### src/rtl/pll_lock_supervisor.sv
// PLL lock supervisor: sequences PLL reset pulses, waits for a filtered lock with
// timeout and bounded retries, and produces a clean system reset. Runs on refclk.
module pll_lock_supervisor #(
  parameter int unsigned RST_PULSE_CYC    = 16,
  parameter int unsigned LOCK_TIMEOUT_CYC = 100000,
  parameter int unsigned LOCK_STABLE_CYC  = 1024,
  parameter int unsigned MAX_RETRY        = 7,
  parameter int unsigned CNT_W            = 20
) (
  input  logic       refclk,
  input  logic       reset,
  input  logic       extlock,
  input  logic       force_relock,
  output logic       pll_reset,
  output logic       sys_rst,
  output logic       pll_ready,
  output logic       lock_fail,
  output logic [3:0] retry_cnt,
  output logic [7:0] relock_cnt
);

  typedef enum logic [2:0] {
    S_RESET_PLL,
    S_WAIT_LOCK,
    S_STABLE,
    S_RUN,
    S_FAIL
  } state_e;

  localparam logic [CNT_W-1:0] PULSE_LAST   = CNT_W'(RST_PULSE_CYC - 1);
  localparam logic [CNT_W-1:0] TIMEOUT_LAST = CNT_W'(LOCK_TIMEOUT_CYC - 1);
  localparam logic [CNT_W-1:0] STABLE_LAST  = CNT_W'(LOCK_STABLE_CYC - 1);
  localparam logic [3:0]       RETRY_LIMIT  = 4'(MAX_RETRY);

  state_e           state_q, state_d;
  logic [CNT_W-1:0] cnt_q, cnt_d;
  logic [3:0]       retry_q, retry_d;
  logic [7:0]       relock_q, relock_d;
  logic             sync1_q, sync1_d;
  logic             lock_s_q, lock_s_d;
  logic             pll_reset_q, pll_reset_d;
  logic             sys_rst_q, sys_rst_d;
  logic             pll_ready_q, pll_ready_d;
  logic             lock_fail_q, lock_fail_d;

  logic             restart;
  logic [3:0]       retry_inc;
  logic [7:0]       relock_inc;

  assign retry_inc  = retry_q + 4'd1;
  assign relock_inc = (relock_q == 8'hFF) ? relock_q : relock_q + 8'd1;

  // extlock is asynchronous to refclk; only the second synchronizer stage is trusted.
  assign sync1_d  = extlock;
  assign lock_s_d = sync1_q;

  always_comb begin
    // NOTE: every signal assigned here gets a default first, so no path can infer a latch.
    state_d  = state_q;
    retry_d  = retry_q;
    relock_d = relock_q;
    restart  = 1'b0;

    if (force_relock) begin
      state_d = S_RESET_PLL;
      retry_d = '0;
      restart = 1'b1;
      if ((state_q == S_RUN) && !lock_s_q) relock_d = relock_inc;
    end else begin
      unique case (state_q)
        S_RESET_PLL: begin
          if (cnt_q == PULSE_LAST) state_d = S_WAIT_LOCK;
        end
        S_WAIT_LOCK: begin
          if (lock_s_q) begin
            state_d = S_STABLE;
          end else if (cnt_q == TIMEOUT_LAST) begin
            retry_d = retry_inc;
            state_d = (retry_inc == RETRY_LIMIT) ? S_FAIL : S_RESET_PLL;
          end
        end
        S_STABLE: begin
          // Any dropout restarts the timeout but is not counted as a retry.
          if (!lock_s_q) begin
            state_d = S_WAIT_LOCK;
          end else if (cnt_q == STABLE_LAST) begin
            state_d = S_RUN;
            retry_d = '0;
          end
        end
        S_RUN: begin
          if (!lock_s_q) begin
            relock_d = relock_inc;
            state_d  = S_RESET_PLL;
          end
        end
        S_FAIL: begin
          state_d = S_FAIL;
        end
        default: begin
          state_d = S_RESET_PLL;
        end
      endcase
    end
  end

  // The shared counter measures time spent in the current state only.
  always_comb begin
    cnt_d = cnt_q;
    if (restart || (state_d != state_q)) begin
      cnt_d = '0;
    end else if ((state_q == S_RESET_PLL) || (state_q == S_WAIT_LOCK) ||
                 (state_q == S_STABLE)) begin
      cnt_d = cnt_q + CNT_W'(1);
    end
  end

  // Outputs are decoded from the next state so they change on the same edge as the state.
  always_comb begin
    pll_reset_d = (state_d == S_RESET_PLL) || (state_d == S_FAIL);
    sys_rst_d   = (state_d != S_RUN);
    pll_ready_d = (state_d == S_RUN);
    lock_fail_d = (state_d == S_FAIL);
  end

  always_ff @(posedge refclk or posedge reset) begin
    // NOTE: state updates use non-blocking assignments so every flop samples pre-edge values.
    if (reset) begin
      state_q     <= S_RESET_PLL;
      cnt_q       <= '0;
      retry_q     <= '0;
      relock_q    <= '0;
      sync1_q     <= 1'b0;
      lock_s_q    <= 1'b0;
      pll_reset_q <= 1'b1;
      sys_rst_q   <= 1'b1;
      pll_ready_q <= 1'b0;
      lock_fail_q <= 1'b0;
    end else begin
      state_q     <= state_d;
      cnt_q       <= cnt_d;
      retry_q     <= retry_d;
      relock_q    <= relock_d;
      sync1_q     <= sync1_d;
      lock_s_q    <= lock_s_d;
      pll_reset_q <= pll_reset_d;
      sys_rst_q   <= sys_rst_d;
      pll_ready_q <= pll_ready_d;
      lock_fail_q <= lock_fail_d;
    end
  end

  assign pll_reset  = pll_reset_q;
  assign sys_rst    = sys_rst_q;
  assign pll_ready  = pll_ready_q;
  assign lock_fail  = lock_fail_q;
  assign retry_cnt  = retry_q;
  assign relock_cnt = relock_q;

endmodule

### config.mk
export PLATFORM = ihp-sg13g2
export DESIGN_NAME = pll_lock_supervisor
export DESIGN_NICKNAME = d
export VERILOG_FILES = /design/src/rtl/pll_lock_supervisor.sv
export SDC_FILE = /design/constraint.sdc
export NUM_CORES = 1
export LEC_CHECK = 0
export ABC_AREA = 1
export CAP_MARGIN = 20
export CORE_AREA = 25 25 101 111
export DETAILED_ROUTE_END_ITERATION = 6
export DIE_AREA = 0 0 126 136
export DONT_BUFFER_PORTS = 1
export PLACE_DENSITY = 0.83
export SYNTH_ARGS = -nofsm -noshare
export SYNTH_HDL_FRONTEND = slang
export SYNTH_SLANG_ARGS = --single-unit
### constraint.sdc
create_clock -name refclk -period 3.3 [get_ports refclk]
set_input_delay 0.495 -clock refclk [delete_from_list [all_inputs] [get_ports refclk]]
set_output_delay 0.495 -clock refclk [all_outputs]
set_load 0.02 [all_outputs]
==> summary by stage <==
Outcome
The run finished with clean final reports.

Die
The standard-cell row count is 22. The number of I/O pins is 20. The width of the die is 126 um. The floorplan die area is 17100 sq um.

The overall die height is 136 um. The number of tap cells inserted is 0. For this configuration, the core starts out at a cell density of about 63%.

The region available for standard cell placement spans approximately 6300 sq um.

Synthesis
The synthesis warning total is 1. The synthesized-area fraction occupied by xor and xnor cells is 3.32%. Of the total synthesized cell area, the portion taken by AND, OR, NAND and NOR gates is between 30% and 40%.

The top cell type by area accounts for 49.8% of the synthesized area. The synthesized area per cell is ~15 sq um. The post-synthesis sequential element count is 40.

Among all flip-flop cells after synthesis, the most frequent one is sg13g2_dfrbpq_1. The synthesized netlist occupies a cell area of 3930 sq um. Synthesis handed over a netlist of 265 instances.

The netlist uses 27 different library cells. After synthesis, the largest family of logic cells by area is simple AND/OR/NAND/NOR gates. The net count of the mapped netlist is 269. Sequential elements use 49.8% of the synthesized area. Yosys attributes the largest share of cell area to sg13g2_dfrbpq_1 (50%), sg13g2_nor2_1 (6.1%), sg13g2_inv_1 (5.7%).

The cell type contributing the most total cell area after synthesis is sg13g2_dfrbpq_1. Multiplexer cells account for 0% of the synthesized area. Summing the areas of all compound-gate instances in the mapped netlist gives roughly 8.1% of the synthesized area.

GRT
Entering global routing, the biggest net connects 9 pins. The wire length of the first global-routing pass is around 11000 um. The aggregate global routing overflow is 0. The initial antenna violation count is 0. The number of global-route vias before repair is 1800. The total routing resource utilization after global routing is 5.43%.

STA
Of the available clock period, the critical path in the final layout requires 57.3%. The final period demand of the worst path is about 1900 ps. The post-route clock skew is 9.17 ps.

The number of hold violations in the final report came to 0. The count of final setup violators is 0. The worst max-slew margin expressed relative to the limit is about 90%.

The count of final max-slew check failures was 0. Setup repair after global routing left no endpoint under its margin. The final setup TNS is 0 ps.

In the post-route analysis, the smallest setup slack over all paths is 1410 ps. For this run, the top clock speed supported by timing is between 500 and 600 MHz. At the pin with the least slew margin, the transition time is approximately 250 ps. The number of max-fanout violations in the final report is 0.

CTS
The longest clock path from root to sink contains 2 buffers. Buffers added to address setup during post-CTS repair amount to 0. After clock tree synthesis, the clock-pin slew on the worst setup and hold paths is 40 ps. The total CTS buffers is 9. At the later pin of the worst-skew pair, clock insertion delay measures 220 ps.

The root buffer cell chosen for the clock tree is sg13g2_buf_4. Once the clock tree was built, the resizer swapped 0 gates to a different size. The number of hold buffers added after cts is 0. The TritonCTS clock tree is done.

The H-tree depth is 3. The clock sink total is 40.

Place
The placed instances occupy a cell area of 3940 sq um. The placer congestion estimate is around 0.49. The pre-CTS worst setup slack is 1450 ps.

During placement, the flow inserted port buffers numbering 0. Summed over all nets, the half-perimeter wirelength after detailed placement is 4890 um.

Critical path
Counting stages on the worst path, the most repeated cell is sg13g2_nand2_1. The startpoint type of the worst setup path is a register. The kind of end point of the critical path is a register. The category of the critical setup timing path is register to register. The highest-delay cell along the critical path is sg13g2_nand3_1.

The critical path goes through nand2_2 -> nor3_2 -> nand3_1 -> nand2_1 -> nand2_1 -> nand2_1 -> nand2_2 -> nand3_1 -> buf_1 -> buf_1 -> inv_4 -> nor3_2 -> nor2_1 -> nor2_1. The data arrival time of the critical path is 1980 ps. The top fanout value on the critical path is 8.

In this design, the stage delay of the slowest critical-path cell is between 200 and 250 ps. The data required time of the worst path is 3390 ps.

Layout
The signed area change from the synthesized netlist to the final layout is 3.60%. The number of filler instances in the final layout is 339. Registers take 1960 sq um.

In the final layout, the multi-input gates occupy 1660 sq um. After routing the design area is 4080 sq um. The repair_antennas step left the layout with diodes totalling 0.

The post-layout net count is 286. Cells with a size suffix above 1 make up 10.0% of the layout.

Pwr
The analysis attributes to cell leakage a power of 148 nW. Power spread over the standard cell area amounts to 221 nW/um^2. The sum of internal, switching and leakage power is 901 uW. Across the VDD grid, the largest voltage drop is 0.00306 V.

Routing
The number of optimization iterations in the first detailed-route pass is 4. The detailed-route wire length per cell is 22.2 um. The count of unresolved DRC violations after routing is 0.

The via count of the routed design is 1752. The iteration-0 DRC count of the detailed router is 141. For this block, the routed nets add up to 6220 um of wire. After detailed routing, the number of vias per cell comes to 6.26. The count of nets left with antenna violations once routing finished came out at 0.

Flow run
The reported max-cap violation count is 0.

Worst hold path
The worst hold path belongs to the class register to register.
==> cell families (layout without fill, tap and decap cells) <==
| kind of cell | count (synthesis) | in the layout |
|---|---|---|
| xor+xnor | 9 | 9 |
| simple gates | 135 | 135 |
| flops | 40 | 40 |
| compound gates | 33 | 33 |
| buf+inv | 48 | 63 |
==> synth_stat cells, types with 3 or more instances <==
cell type        instances
sg13g2_nand2_2           6
sg13g2_a21oi_2           3
sg13g2_nand3_1          19
sg13g2_xnor2_1           9
sg13g2_nand4_1           7
sg13g2_dfrbpq_1         40
sg13g2_nor3_1           20
sg13g2_nor2b_1           7
sg13g2_nor3_2            6
sg13g2_a21oi_1          18
sg13g2_inv_1            41
sg13g2_nand2_1          27
sg13g2_nor2_1           33
sg13g2_o21ai_1          11
==> state kept, by name, summed over array words and instances (netlist names) <==
name / count
pll_reset: 1
relock_cnt: 8
retry_cnt: 4
sys_rst: 1
cnt_q: 20
lock_s_q: 1
pll_ready: 1
state_q: 2
lock_s_d: 1
lock_fail: 1
==> layer usage <==
layer	track usage, %	wire (um)	vias up	share of wire, %
Metal1	-	-	932	-
Metal2	13.7	3340	786	54
Metal3	8.68	2720	34	44
Metal4	0	155	0	2.5
Metal5	0	0	-	0
==> final timing paths <==
path	startpoint	endpoint	slack, ps	depth (start not counted)
worst max-delay path	cnt_q[0]	cnt_q[6]	1410	14
worst min-delay path	lock_s_d	lock_s_q	200	0
worst max register to register	cnt_q[0]	cnt_q[6]	1410	14
worst min register to register	lock_s_d	lock_s_q	200	0
max in group asynchronous	reset	sys_rst	2260	3
min in group asynchronous	reset	cnt_q[7]	530	1
==> power by group <==
part	total, mW	internal, mW	switching [mW]
Combinational	0.0248	0.00774	0.0170
Sequential	0.676	0.666	0.0106
Clock	0.199	0.0998	0.0995
==> cells in the final DEF (no fill, tap or decap) <==
cell and n:
sg13g2_and2_1 1, sg13g2_nand4_1 7, sg13g2_buf_4 9, sg13g2_or2_1 1, sg13g2_a21oi_2 3, sg13g2_nor2_1 33
sg13g2_nor2b_1 7, sg13g2_nor3_2 6, sg13g2_xnor2_1 9, sg13g2_buf_1 10, sg13g2_nor3_1 20, sg13g2_inv_1 41
sg13g2_nor4_2 1, sg13g2_inv_4 1, sg13g2_nand3_1 19, sg13g2_nand2_2 6, sg13g2_nand2_1 27, sg13g2_inv_2 2
sg13g2_o21ai_1 11, sg13g2_nor4_1 2, sg13g2_and3_1 2, sg13g2_a21oi_1 18, sg13g2_a21o_1 1, sg13g2_nand2b_1 1
sg13g2_nand3b_1 2, sg13g2_dfrbpq_1 40
==> metrics by stage <==
stage	utilization [%]	hold WS, ps	std cells
finish	65.0	198	280
global route	65.0	199	280
CTS	65.0	199	280
detailed placement	62.9	187	271
global placement	62.9	184	271
floorplan	-	184	265
==> worst max-delay path, delay by kind of cell (launching register included) <==
family        cells  cell delay [ps]
simple gates     11             1090
buf+inv           3              460
flops             1              210
==> area by class of cell <==
class	instances	share of cell area [%]
multi-input cells	177	40.8
clock buffers	9	3.21
inverters	44	6.10
repair buffers	10	1.78
flip-flops and latches	40	48.1
No activity file was read; power rests on OpenSTA's default activity.
